==> src/rtl/adc_avg_monitor.sv <==
// adc_avg_monitor: periodic snapshot and box-car average of NCH ADC channels.
// Define ADC_AVG_ALARM_LATCH_EN to make alarm_hi sticky until alarm_clr.
module adc_avg_monitor #(
  parameter int NCH        = 7,
  parameter int WIDTH      = 12,
  parameter int AVG_LOG2   = 3,
  parameter int SAMPLE_DIV = 128
) (
  input  logic             c1m,
  input  logic             rst,
  input  logic             enable,
  input  logic [WIDTH-1:0] adc_data [NCH],
  input  logic [WIDTH-1:0] thresh_hi,
  input  logic             alarm_clr,
  output logic [WIDTH-1:0] avg_data [NCH],
  output logic             avg_valid,
  output logic [NCH-1:0]   alarm_hi,
  output logic             busy
);

  localparam int AW = WIDTH + AVG_LOG2;
  localparam logic [15:0] DIV_END = 16'(SAMPLE_DIV - NCH - 2);
  localparam logic [2:0]  IDX_END = 3'(NCH - 1);

  typedef enum logic [1:0] {
    S_IDLE,
    S_WAIT,
    S_SCAN,
    S_DONE
  } state_t;

  state_t state, state_nxt;

  logic [AW-1:0]       acc [NCH];
  logic [AVG_LOG2-1:0] cnt;
  logic [15:0]         div;
  logic [2:0]          idx;
  logic                publish;
  logic [NCH-1:0]      above;

  assign publish = (state == S_DONE) && (&cnt);

  // State register
  always_ff @(posedge c1m or posedge rst) begin
    if (rst) state <= S_IDLE;
    else     state <= state_nxt;
  end

  // Next-state: WAIT paces the period, SCAN walks the channels
  always_comb begin
    state_nxt = state;
    unique case (state)
      S_IDLE: if (enable) state_nxt = S_WAIT;
      S_WAIT: begin
        if (!enable)             state_nxt = S_IDLE;
        else if (div == DIV_END) state_nxt = S_SCAN;
      end
      S_SCAN: if (idx == IDX_END) state_nxt = S_DONE;
      S_DONE: state_nxt = enable ? S_WAIT : S_IDLE;
      default: state_nxt = S_IDLE;
    endcase
  end

  // Outputs decoded from state
  always_comb begin
    busy = (state == S_SCAN) || (state == S_DONE);
  end

  // Per-channel averages compared against the threshold
  always_comb begin
    above = '0;
    for (int n = 0; n < NCH; n++)
      above[n] = acc[n][AW-1:AVG_LOG2] > thresh_hi;
  end

  // Divider, channel index, window count and accumulators
  always_ff @(posedge c1m or posedge rst) begin
    if (rst) begin
      div <= '0;
      cnt <= '0;
      idx <= '0;
      for (int n = 0; n < NCH; n++) acc[n] <= '0;
    end else begin
      unique case (state)
        S_IDLE: begin
          div <= '0;
          cnt <= '0;
          idx <= '0;
          for (int n = 0; n < NCH; n++) acc[n] <= '0;
        end
        S_WAIT: begin
          div <= div + 16'd1;
          idx <= '0;
        end
        S_SCAN: begin
          idx <= idx + 3'd1;
          for (int n = 0; n < NCH; n++)
            if (idx == 3'(n))
              acc[n] <= acc[n] + AW'(adc_data[n]);
        end
        S_DONE: begin
          div <= '0;
          if (&cnt) begin
            cnt <= '0;
            for (int n = 0; n < NCH; n++) acc[n] <= '0;
          end else begin
            cnt <= cnt + 1'b1;
          end
        end
        default: div <= '0;
      endcase
    end
  end

  // Publish averages, valid strobe and alarms
  always_ff @(posedge c1m or posedge rst) begin
    if (rst) begin
      avg_valid <= 1'b0;
      alarm_hi  <= '0;
      for (int n = 0; n < NCH; n++) avg_data[n] <= '0;
    end else begin
      avg_valid <= publish;
      if (publish)
        for (int n = 0; n < NCH; n++)
          avg_data[n] <= acc[n][AW-1:AVG_LOG2];
`ifdef ADC_AVG_ALARM_LATCH_EN
      alarm_hi <= (alarm_hi & ~{NCH{alarm_clr}})
                | (above & {NCH{publish}});
`else
      if (publish) alarm_hi <= above;
`endif
    end
  end

`ifndef ADC_AVG_ALARM_LATCH_EN
  logic clr_unused;
  assign clr_unused = alarm_clr;
`endif

endmodule

==> config.mk <==
export PLATFORM = ihp-sg13g2
export DESIGN_NAME = adc_avg_monitor
export DESIGN_NICKNAME = d
export VERILOG_FILES = /design/src/rtl/adc_avg_monitor.sv
export SDC_FILE = /design/constraint.sdc
export NUM_CORES = 1
export LEC_CHECK = 0
export ABC_AREA = 1
export BUFFER_PORTS_ARGS = -buffer_cell sg13g2_buf_4
export CELL_PAD_IN_SITES_DETAIL_PLACEMENT = 1
export CELL_PAD_IN_SITES_GLOBAL_PLACEMENT = 1
export CORE_MARGIN = 30
export CORE_UTILIZATION = 49
export CTS_BUF_LIST = sg13g2_buf_4 sg13g2_buf_8
export DETAILED_ROUTE_END_ITERATION = 10
export GPL_ROUTABILITY_DRIVEN = 1
export PLACE_DENSITY_LB_ADDON = 0.1
export SLEW_MARGIN = 20
export SYNTH_ARGS = -nofsm -noshare
export SYNTH_HDL_FRONTEND = slang
export SYNTH_SLANG_ARGS = --single-unit
==> constraint.sdc <==
create_clock -name c1m -period 13.2 [get_ports c1m]
set_input_delay 0.66 -clock c1m [delete_from_list [all_inputs] [get_ports c1m]]
set_output_delay 0.66 -clock c1m [all_outputs]
set_load 0.01 [all_outputs]
# After elaboration in Yosys (flattened, before gate mapping)
# Cells that the tools add are included.
# W data, S select, Z words.
[classes]
add_sub_neg = 10
multipliers = 0
div = 0
n_lt_le_gt_ge = 7
eq_ne = 20
shift = 0
muxes = 19
bitwise_logic = 0
reduce_logical = 19
[op_table]
columns = ["op", "n"]
rows = [
  ["$pmux W105 S3", 1],
  ["$add A15 B12 Y15", 7],
  ["$mux W105", 1],
  ["$mux W15", 7],
  ["$gt A12 B12 Y1", 7],
  ["$pmux W16 S2", 1],
  ["$reduce_and A3 Y1", 9],
  ["$add A16 B1 Y16 const B", 1],
  ["$eq A16 B7 Y1 const B", 1],
  ["$ne A2 B1 Y1 const B", 7],
  ["$pmux W3 S2", 2],
  ["$eq A3 B3 Y1 const B", 3],
  ["$mux W2", 4],
  ["$pmux W2 S4", 1],
  ["$add A3 B1 Y3 const B", 2],
  ["$eq A3 B2 Y1 const B", 2],
  ["$reduce_bool A2 Y1", 3],
  ["$eq A2 B2 Y1 const B", 2],
  ["$ne A2 B2 Y1 const B", 2],
  ["$reduce_or A2 Y1", 2],
  ["$eq A3 B1 Y1 const B", 1],
  ["$logic_not A3 Y1", 1],
  ["$mux W3", 1],
  ["$ne A3 B3 Y1 const B", 1],
  ["other kinds (6)", 6],
]
[totals]
reg_bits = 221
latchBits = 0
ram_bits = 0
romBits = 0
in_bits = 100
word_cells = 95
memories = 0

# Logic depth before layout (Yosys ltp)
# Gate-level depths: netlist (run 1).
[depth]
depth_word = 4
ltp_mapped = 22
mapped_depth_nobuf = 22

# Worst setup path after synthesis (run 1)
# OpenSTA, ideal clock, no wires.
[synth_path]
kind = "input-to-reg"
from = "in adc_data[0] (netlist name)"
to = "reg acc[14] (netlist name)"
setup_ps = 118
t_arrival_ps = 1902
required_ps = 13082
setup_slack_ps = 11180
path_stages = 19
path_buffers = 0
path_cell_list = "nand2_2 > o21ai_1 > nand2_2 > nand2_2 > nand2_1 > nand2_2 > nand2_2 > nand2_2 > nand3_1 > nand2_1 > nand2_2 > nand2_2 > nand3_1 > nand2_2 > nand3_1 > a21oi_2 > nand4_1 > nand2_1 > nor2b_1"
[synth_via]
elab_chain_len = 3
[synth_rtl]
columns = ["element", "line_no", "text"]
rows = [
  ["from (decl)", "12", "input logic [WIDTH-1:0] adc_data [NCH],"],
  ["$add A15 B12 Y15", "99", "acc[n] <= acc[n] + AW'(adc_data[n]);"],
  ["$mux W15", "98", "if (idx == 3'(n))"],
  ["$pmux W105 S3", "84", "unique case (state)"],
  ["to (signal, indexed assignment)", "99", ""],
  ["to (decl)", "34", "logic [AW-1:0] acc [NCH];"],
]
# No other way between the ends. The select of a mux whose other input is x is not followed.
# A chain may end at the register's enable or synchronous reset.

# Worst setup path after layout (run 1)
[layout_path]
from = "in adc_data[72] (netlist name)"
to = "reg acc[104] (netlist name)"
# The elaborated chain is that of the path after synthesis.

==> results by group, run 1 <==
Clock network
  – CTS Buffer Depth: 3
  – Clock Pin Slew Worst Setup and Hold Paths: 0.03 ns
  – Clock root buffer: buf_8
  – Worst-skew pair later-pin latency: 0.28 ns
  – Cts repair resizes: 0
  – Num CTS Buffers: 33
  – H-tree lvl count: 2
  – CTS tree: built
  – CTS sink cnt: 221
  – Postcts setup bufs: 0
  – Post-cts hold buffer count: 0

Worst setup path
  – Startpoint Class: primary input
  – Worst EP required: 13.36 ns
  – CP Max Fanout: 4
  – R2R depth: 11
  – Crit end category: register
  – Crit path depth: 22
  – Slowest cell on crit path: a21oi_1
  – CP dominant cell by count: nand2_1
  – Critical path's largest stage delay: 0.14 ns
  – Crit path cell chain: buf_4 -> nand2_1 -> inv_1 -> nand2_2 -> nand2_1 -> nand2_1 -> nand2_2 -> nand2_2 -> nand2_1 -> nand2_1 -> nand2_2 -> nand2_2 -> nand3_1 -> nand3_1 -> nand2_1 -> nand2_1 -> nand2_1 -> nand2_2 -> a21oi_1 -> nand4_1 -> nand2_1 -> nor2_1
  – Largest delay share family, worst path: simple AND/OR/NAND/NOR gates
  – Worst EP arrival: 2.34 ns
  – Worst path bufs/invs: 2
  – CP Class: primary input to register

Worst hold path
  – Hold path cells: 2
  – Worst min-delay path class: register to register

Routing
  – DRC: 0
  – Detail Route Antenna Nets: 0
  – Drt wl/cell: 31.0 um
  – Detailed Routing Iterations Pass 1: 4
  – Via density: 6.29
  – Initial detailed-routing violation count: 635
  – Routed vias: 13100
  – Final wirelength: 64500 um

Timing
  – Final slew viol count: 0
  – Fin crit period: 2.18 ns
  – Worst Skew: 0.00574 ns
  – Setup TNS: 0 ns
  – Worst-Margin Slew: 0.536 ns
  – Final Hold Viols: 0
  – RSZ-0062 raised after global routing: false
  – Peak Freq: 458 MHz
  – Slew margin rel.: 78.6%
  – Final setup fails: 0
  – Final cycle utilization of the critical path: 16.5%
  – Max-fanout violation count: 0

Global route
  – Global-route wire length before repair: 96900 um
  – Antenna violations before repair: 0
  – Largest net degree at the start of global routing: 9
  – Overflow left after global routing: 0
  – GRT Overall Usage: 10.3%
  – Vias in the first global route: 13600

Final layout
  – N_diodes: 0
  – Area grow syn2layout: 15.8%
  – Area of the multi-input gates: 11700 um2
  – Most frequent cells in the layout: nand2_1 (338), o21ai_1 (293), inv_1 (228)
  – Storage element area: 10800 um2
  – Share of post-route cells with drive strength above 1: 14.7%
  – Commonest non-fill, non-tap cell in the layout: nand2_1
  – Fin nets: 2185
  – Finished Core Util: 57.6%
  – Number of fillers in the final layout: 3479

Yosys
  – Synth Net Count: 1926
  – Number of synthesized register bits: 221
  – Distinct cells, synth: 29
  – Post-Syn Area per Cell: 13.2 um2
  – Cell Area, Synth: 24200 um2
  – Mapped Cells: 1826
  – Seq/Total Area, Yosys: 44.8%
  – Top FF cell, synth: dfrbpq_1
  – Synth warn: 1

Floorplanning
  – Die Y: 282 um
  – Rows: 58
  – Starting Density: 49.7%
  – Tap cell count: 0
  – Total die area: 79600 um2
  – IO Pins: 193
  – CORE AREA: 48600 um2
  – Die width: 282 um

Placement
  – Dpl hpwl: 51400 um
  – GPL Wtd Cong: 0.523
  – Port buffer count: 191

Run
  – Max-Cap Viols: 0

Power and ir drop
  – Leakage: 1220 nW
  – Max VDD drop: 1.19 mV
  – Pwr dens: 49.3 nW/um2

Run status
  – Status: finished clean
## power breakdown
part	internal [W]	switching [W]
combinational	0.0000348	0.0000659
clock	0.000190	0.000174
sequential	0.000911	0.00000306
total	0.00114	0.000243
## worst paths after layout
path / from / end / slack [ns]
max reg2reg: state[1] / acc[12] / 11.07
min reg2reg: acc[90] / acc[90] / 0.29
max in group asynchronous: rst / avg_data[54] / 11.08
min in group asynchronous: rst / div[13] / 0.73
min: acc[90] / acc[90] / 0.29
max: adc_data[72] / acc[104] / 11.02
## synth_stat cells, types with 3 or more instances
library cell  number  area share, %
nand2_1          338             10
nand3_1           90            3.4
xor2_1            37            2.2
nor3_1            22           0.83
nor4_1            14           0.63
nor2_2             8           0.36
dfrbpq_1         221             45
o21ai_1          293             11
inv_2              3          0.090
a21o_1            12           0.63
nand2_2           66            3.0
buf_1             59            1.8
nor2b_1           19           0.71
a22oi_1           27            1.2
and2_1            25           0.94
nand4_1           19           0.86
xnor2_1            4           0.24
nand2b_1          60            2.3
a21oi_1           83            3.1
a221oi_1           3           0.18
inv_1            228            5.1
nand3b_1          22            1.2
nor2_1           163            4.9
## final cells by class
| cell class | instances | area share, % |
|---|---|---|
| multi-input combinational | 1315 | 41.7 |
| sequential | 221 | 38.7 |
| timing repair buffer | 283 | 12.3 |
| inverter | 231 | 4.51 |
| clock buffer | 34 | 2.86 |
## cells by family after synthesis
| logic type | Yosys count | synth area share (%) |
|---|---|---|
| XOR/XNOR | 41 | 2.46 |
| buffers and inverters | 290 | 6.99 |
| multiplexers | 1 | 0.0750 |
| AND/OR/NAND/NOR | 853 | 29.5 |
| AO/OA/AOI/OAI | 420 | 16.2 |
| flip-flops | 221 | 44.8 |
## metrics by stage
step	area [um2]	setup slack [ns]	cells	total power (W)	hold slack [ns]
finish	28000	11.02	2084	0.00138	0.287
global route	28000	10.81	2084	0.00141	0.294
CTS	28000	11.05	2084	0.00138	0.284
detailed placement	27200	10.81	2050	0.00102	0.274
global placement	27200	10.85	2050	0.00102	0.272
floorplan	24200	8.59	1826	0.000985	0.262
## per-layer routing
metal	global-route usage (%)	up-vias	routed length (um)
Metal4	0.496	4	1950
Metal3	15.8	241	27300
Metal2	25.9	6209	35200
Metal5	0	-	59
Metal1	-	6652	-
## registers in the layout (all words and copies together) (netlist names)
name and flops:
acc 105, avg_data 84, div 16, alarm_hi 7, cnt 3, idx 3
state 2, avg_valid 1
## worst min-delay path, cell delays in order (launching register included)
cell      delay [ns]
dfrbpq_1        0.18
a21oi_1         0.05
nor2_1          0.03
Note: power is estimated with default switching activity, not from simulation.
==> inputs of run 2 (changes only) <==
--- a/config.mk
+++ b/config.mk
@@ -5,12 +5,12 @@
 export SDC_FILE = /design/constraint.sdc
 export NUM_CORES = 1
 export LEC_CHECK = 0
-export ABC_AREA = 1
+export ABC_AREA = 0
 export BUFFER_PORTS_ARGS = -buffer_cell sg13g2_buf_4
 export CELL_PAD_IN_SITES_DETAIL_PLACEMENT = 1
 export CELL_PAD_IN_SITES_GLOBAL_PLACEMENT = 1
 export CORE_MARGIN = 30
-export CORE_UTILIZATION = 49
+export CORE_UTILIZATION = 47
 export CTS_BUF_LIST = sg13g2_buf_4 sg13g2_buf_8
 export DETAILED_ROUTE_END_ITERATION = 10
 export GPL_ROUTABILITY_DRIVEN = 1
==> constraint.sdc (replaced) <==
create_clock -name c1m -period 2.05 [get_ports c1m]
set_input_delay 0.1025 -clock c1m [delete_from_list [all_inputs] [get_ports c1m]]
set_output_delay 0.1025 -clock c1m [all_outputs]
set_load 0.01 [all_outputs]
==> results by group, run 2 <==
Worst setup path
  – Startpoint Class: primary input
  – CP Class: primary input to register
  – Crit path cell chain: dlygate4sd3_1 -> buf_4 -> a21o_1 -> a21o_1 -> a21oi_1 -> a221oi_1 -> buf_2 -> nand4_1 -> and4_1 -> nand4_1 -> nand3_1 -> buf_2 -> xnor2_1 -> or3_1 -> o21ai_1
  – Worst EP required: 2.20 ns
  – Crit end category: register
  – Largest delay share family, worst path: buffers and inverters
  – Slowest cell on crit path: dlygate4sd3_1
  – Critical path's largest stage delay: 0.37 ns
  – Worst path bufs/invs: 4
  – CP Max Fanout: 7
  – Worst setup path start: adc_data[60]
  – Worst EP arrival: 2.14 ns
  – Reg-to-reg startpoint: acc[0]

Floorplanning
  – Total die area: 92600 um2
  – Die Y: 304 um
  – Die width: 304 um
  – Rows: 64
  – Starting Density: 47.6%
  – CORE AREA: 59000 um2
  – IO Pins: 193
  – Tap cell count: 0

Final layout
  – Fin nets: 2333
  – Share of post-route cells with drive strength above 1: 12.3%
  – Max FFs per register: 105
  – Commonest non-fill, non-tap cell in the layout: o21ai_1
  – Regs by FF count: acc (105), avg_data (84), div (16)
  – N_diodes: 0
  – Area grow syn2layout: 11.5%
  – Largest Register: acc
  – Most frequent cells in the layout: o21ai_1 (298), dfrbpq_1 (219), nand2_1 (216)

Yosys
  – Top-area cell type share of the netlist area: 38.6%
  – Top cells by area, synth: dfrbpq_1 (39%), o21ai_1 (9.6%), nand2_1 (5.6%)
  – Top FF cell, synth: dfrbpq_1
  – Distinct cells, synth: 37
  – Cell Area, Synth: 28100 um2
  – Synth warn: 1
  – Count leader, synth: o21ai_1
  – Post-synth top area cell: dfrbpq_1
  – Synth Net Count: 2130
  – Synth top cells by count: o21ai_1 (298), dfrbpq_1 (221), nand2_1 (216)
  – Post-Syn Area per Cell: 13.8 um2
  – Seq/Total Area, Yosys: 38.6%
  – Number of synthesized register bits: 221
  – Mapped Cells: 2030

Clock network
  – H-tree lvl count: 2
  – CTS Buffer Depth: 3
  – CTS tree: built
  – Num CTS Buffers: 33
  – Clock root buffer: buf_8
  – CTS sink cnt: 221
  – Worst-skew pair later-pin latency: 0.29 ns
  – Clock Pin Slew Worst Setup and Hold Paths: 0.04 ns

Routing
  – Routed vias: 14500
  – DRC: 0
  – Drt wl/cell: 31.8 um
  – Detailed Routing Iterations Pass 1: 4
  – Routed wl Metal3: 30700 um
  – Initial detailed-routing violation count: 705
  – Via density: 6.51
  – Metal4 WL: 2260 um
  – Detail Route Antenna Nets: 0
  – Final wirelength: 71000 um
  – WL Metal2: 37900 um

Timing
  – Final cycle utilization of the critical path: 96.9%
  – Final slew viol count: 0
  – Max-fanout violation count: 0
  – Fin crit period: 1.99 ns
  – Post-route worst setup slack: 0.0638 ns
  – Worst-Margin Slew: 0.469 ns
  – Peak Freq: 503 MHz
  – Worst Skew: 0.0176 ns
  – Final setup fails: 0
  – Final Hold Viols: 0
  – Slew margin rel.: 81.3%
  – RSZ-0062 raised after global routing: true

Placement
  – Dpl hpwl: 57300 um
  – GPL Wtd Cong: 0.539
  – Port buffer count: 191
  – Post-place setup slack: 0.0449 ns

Global route
  – GRT Overall Usage: 9.63%
  – Largest net degree at the start of global routing: 9
  – Antenna violations before repair: 0
  – Global-route wire length before repair: 106000 um
  – Overflow left after global routing: 0
  – Vias in the first global route: 14800

Power and ir drop
  – Comb pwr share: 7.0%
  – NetSw: 0.00150 W
  – Seq pwr share: 66.6%
  – Clock Power Share: 26.5%
  – Pwr dens: 280 nW/um2
  – Total power draw: 0.00875 W
  – Leakage: 1690 nW
  – Internal Power: 0.00726 W
  – Max VDD drop: 7.08 mV
  – Switching Fraction: 17.1%

Run
  – Max-Cap Viols: 0

Worst hold path
  – Worst min-delay path class: primary input to asynchronous set/reset pin

Run status
  – Status: finished clean
[run 2: logic make-up after synthesis]
family | share of synthesized area, %
buffers and inverters | 9.57
multiplexers | 3.23
AND/OR/NAND/NOR | 23.8
XOR/XNOR | 6.52
AO/OA/AOI/OAI | 18.3
flip-flops | 38.6
[run 2: layout make-up]
class                           count  area [um2]
Fill cell                        4105       27700
Sequential cell                   221       10800
Multi-Input combinational cell   1462       14600
Clock buffer                       33         778
Timing Repair Buffer              417        4560
Clock inverter                      2        12.7
Inverter                           98         539
[run 2: final timing paths]
check,endpoint,slack (ns),cells past startpoint
max in group asynchronous,acc[33],1.26,6
min reg2reg,avg_data[48],0.29,2
min in group c1m,acc[60],0.07,4
min,acc[51],0.05,2
max,acc[86],0.06,15
max reg2reg,acc[14],0.07,11
[run 2: worst reg2reg max path: stages (launching register included)]
cell      delay (ns)
dfrbpq_2        0.19
and2_2          0.11
a221oi_1        0.11
o21ai_1         0.18
nand4_1         0.18
nand4_1         0.14
a221oi_1        0.12
nor4_2          0.26
a21oi_2         0.13
nor3_2          0.13
nand3_1         0.15
mux2_1          0.17
[run 2: what timing repair did]
| item | in CTS | in global routing |
|---|---|---|
| setup buffers | 0 | 37 |
| hold buffers | 6 | 1 |
| endpoints found under the hold margin | 7 | 1 |
| gates resized for setup | 0 | 7 |
| setup endpoints to repair | 0 | 25 |
[run 2: per-stage QoR]
stage	cells	TNS, ns	util, %	cell area (um2)	hold slack, ns
after floorplan	2030	0	-	28100	0.208
after global placement	2154	0	51.0	30100	0.276
after detailed placement	2154	0	51.0	30100	0.278
after CTS	2195	0	52.5	31000	0.00888
after global routing	2233	-0.426	53.0	31300	0.00915
final	2233	0	53.0	31300	0.0485
[run 2: routing by layer]
layer / track usage [%] / up-vias / share of wire (%)
Metal5: 0 / - / 0.10
Metal4: 0.307 / 6 / 3.2
Metal3: 15.1 / 316 / 43
Metal2: 24.0 / 6837 / 53
Metal1: - / 7386 / -
[run 2: power groups by stage]
stage	logic, W	clock network [W]	registers, W
after floorplan	0.000362	0	0.00589
after global placement	0.000576	0	0.00589
after detailed placement	0.000596	0	0.00589
after CTS	0.000606	0.00235	0.00583
after global routing	0.000666	0.00249	0.00582
final	0.000610	0.00232	0.00583
==> inputs of run 3 (changes only) <==
--- a/config.mk
+++ b/config.mk
@@ -6,15 +6,15 @@
 export NUM_CORES = 1
 export LEC_CHECK = 0
 export ABC_AREA = 0
-export BUFFER_PORTS_ARGS = -buffer_cell sg13g2_buf_4
 export CELL_PAD_IN_SITES_DETAIL_PLACEMENT = 1
 export CELL_PAD_IN_SITES_GLOBAL_PLACEMENT = 1
 export CORE_MARGIN = 30
-export CORE_UTILIZATION = 47
+export CORE_UTILIZATION = 51
 export CTS_BUF_LIST = sg13g2_buf_4 sg13g2_buf_8
 export DETAILED_ROUTE_END_ITERATION = 10
+export DONT_BUFFER_PORTS = 1
 export GPL_ROUTABILITY_DRIVEN = 1
-export PLACE_DENSITY_LB_ADDON = 0.1
+export PLACE_DENSITY = 0.92
 export SLEW_MARGIN = 20
 export SYNTH_ARGS = -nofsm -noshare
 export SYNTH_HDL_FRONTEND = slang
==> results by group, run 3 (same netlist as run 2, synthesis figures left out) <==
Placement
  – Placed inst area: 27000 um2
  – Port buffer count: 0
  – Dpl hpwl: 55900 um
  – Cells after DPL: 1927
  – GPL Wtd Cong: 0.541

Timing
  – Slew margin rel.: 79.4%
  – Final setup fails: 0
  – RSZ-0062 raised after global routing: true
  – Fin crit period: 2.02 ns
  – Final slew viol count: 0
  – Max-fanout violation count: 0
  – Final Hold Viols: 0
  – Peak Freq: 496 MHz
  – Setup TNS: 0 ns
  – Worst Skew: 0.00952 ns
  – Worst-Margin Slew: 0.515 ns
  – Final cycle utilization of the critical path: 98.4%

Final layout
  – Non-filler cells, final: 2005
  – Number of fillers in the final layout: 3803
  – Commonest non-fill, non-tap cell in the layout: o21ai_1
  – Post-Layout Inst Area: 28300 um2
  – N_diodes: 0
  – Finished Core Util: 52.3%
  – Largest Register: acc
  – Regs by FF count: acc (105), avg_data (84), div (16)
  – Share of post-route cells with drive strength above 1: 3.79%
  – Max FFs per register: 105
  – Fin nets: 2105
  – Area grow syn2layout: 0.685%
  – Most frequent cells in the layout: o21ai_1 (298), dfrbpq_1 (217), nand2_1 (216)

Run
  – Max-Cap Viols: 0

Clock network
  – Clock root buffer: buf_8
  – H-tree lvl count: 2
  – Clock Pin Slew Worst Setup and Hold Paths: 0.04 ns
  – CTS tree: built
  – Num CTS Buffers: 33
  – CTS Buffer Depth: 3
  – Worst-skew pair later-pin latency: 0.28 ns
  – CTS sink cnt: 221

Floorplanning
  – IO Pins: 193
  – Starting Density: 52.0%
  – Rows: 61
  – Total die area: 86800 um2
  – CORE AREA: 54000 um2
  – Die Y: 295 um
  – Die width: 295 um
  – Tap cell count: 0

Global route
  – Largest net degree at the start of global routing: 18
  – Antenna violations before repair: 0
  – Vias in the first global route: 14000
  – Global-route wire length before repair: 105000 um
  – Overflow left after global routing: 0
  – GRT Overall Usage: 10.4%

Worst setup path
  – Worst EP required: 2.21 ns
  – Crit end category: register
  – CP Class: register to register
  – Worst EP arrival: 2.18 ns
  – CP Max Fanout: 3
  – Startpoint Class: register

Power and ir drop
  – Switching Fraction: 16.2%
  – Internal Power: 0.00716 W
  – Leakage: 1520 nW
  – Pwr dens: 303 nW/um2
  – Comb pwr share: 4.8%
  – Max VDD drop: 5.86 mV
  – NetSw: 0.00139 W
  – Clock Power Share: 27.0%
  – Seq pwr share: 68.2%

Routing
  – Routed vias: 14100
  – Initial detailed-routing violation count: 879
  – Via density: 7.04
  – DRC: 0
  – Final wirelength: 71400 um
  – Detail Route Antenna Nets: 0
  – Drt wl/cell: 35.6 um
  – Detailed Routing Iterations Pass 1: 5

Worst hold path
  – Worst min-delay path class: primary input to register

Run status
  – Status: finished clean
run 3: through the flow:
step	setup WS, ns	hold WS (ns)	total power (W)
after global placement	0.151	0.217	0.00625
after detailed placement	0.00249	0.219	0.00627
after floorplan	0.286	0.208	0.00625
final	0.0331	0.00574	0.00855
after CTS	0.00353	0.000896	0.00854
after global routing	-0.0751	0.0105	0.00873
run 3: critical path, cell delays in order, from the launching register on:
cell      delay (ns)
dfrbpq_2        0.19
and2_2          0.11
a221oi_1        0.12
o21ai_1         0.22
nand4_1         0.19
nand4_1         0.12
a221oi_1        0.12
nor4_2          0.25
a21oi_2         0.13
nor3_2          0.13
nand3_1         0.14
mux2_1          0.16
run 3: what timing repair did:
item | CTS | global route
setup buffers | 2 | 31
endpoints found under the hold margin | 11 | 0
hold buffers | 10 | 0
pin swaps | 2 | 29
resized for setup | 0 | 9
endpoints found under the setup margin | 1 | 28
run 3: path summary, 6_finish.rpt:
kind | from | end | slack, ns | cells after the start
min in group asynchronous | rst | acc[75] | 0.15 | 2
max reg2reg | acc[0] | acc[14] | 0.03 | 11
min | thresh_hi[11] | alarm_hi[5] | 0.006 | 3
min reg2reg | acc[1] | acc[1] | 0.30 | 1
max | acc[0] | acc[14] | 0.03 | 11
max in group asynchronous | rst | avg_data[14] | 1.27 | 4
run 3: layer usage:
metal | up-vias | wire [um] | GRT usage [%] | share of wire (%)
Metal1 | 6946 | - | - | -
Metal4 | 4 | 2780 | 0.353 | 3.9
Metal5 | - | 16 | 0 | 0.022
Metal3 | 386 | 30500 | 15.9 | 43
Metal2 | 6784 | 38100 | 26.3 | 53
run 3: power by group through the flow:
stage / clock network (W) / registers (W) / logic, W
3_3_place_gp: 0 / 0.00589 / 0.000363
4_1_cts: 0.00231 / 0.00583 / 0.000402
5_1_grt: 0.00246 / 0.00582 / 0.000449
6_report: 0.00231 / 0.00583 / 0.000410
3_5_place_dp: 0 / 0.00589 / 0.000384
2_1_floorplan: 0 / 0.00589 / 0.000362
run 3: area by class of cell:
class	instances	area [um2]	area share (%)
inverter	98	539	1.91
clock buffer	33	778	2.75
timing repair buffer	189	1500	5.32
multi-input combinational	1462	14600	51.6
sequential	221	10800	38.3
clock inverter	2	12.7	0.0449
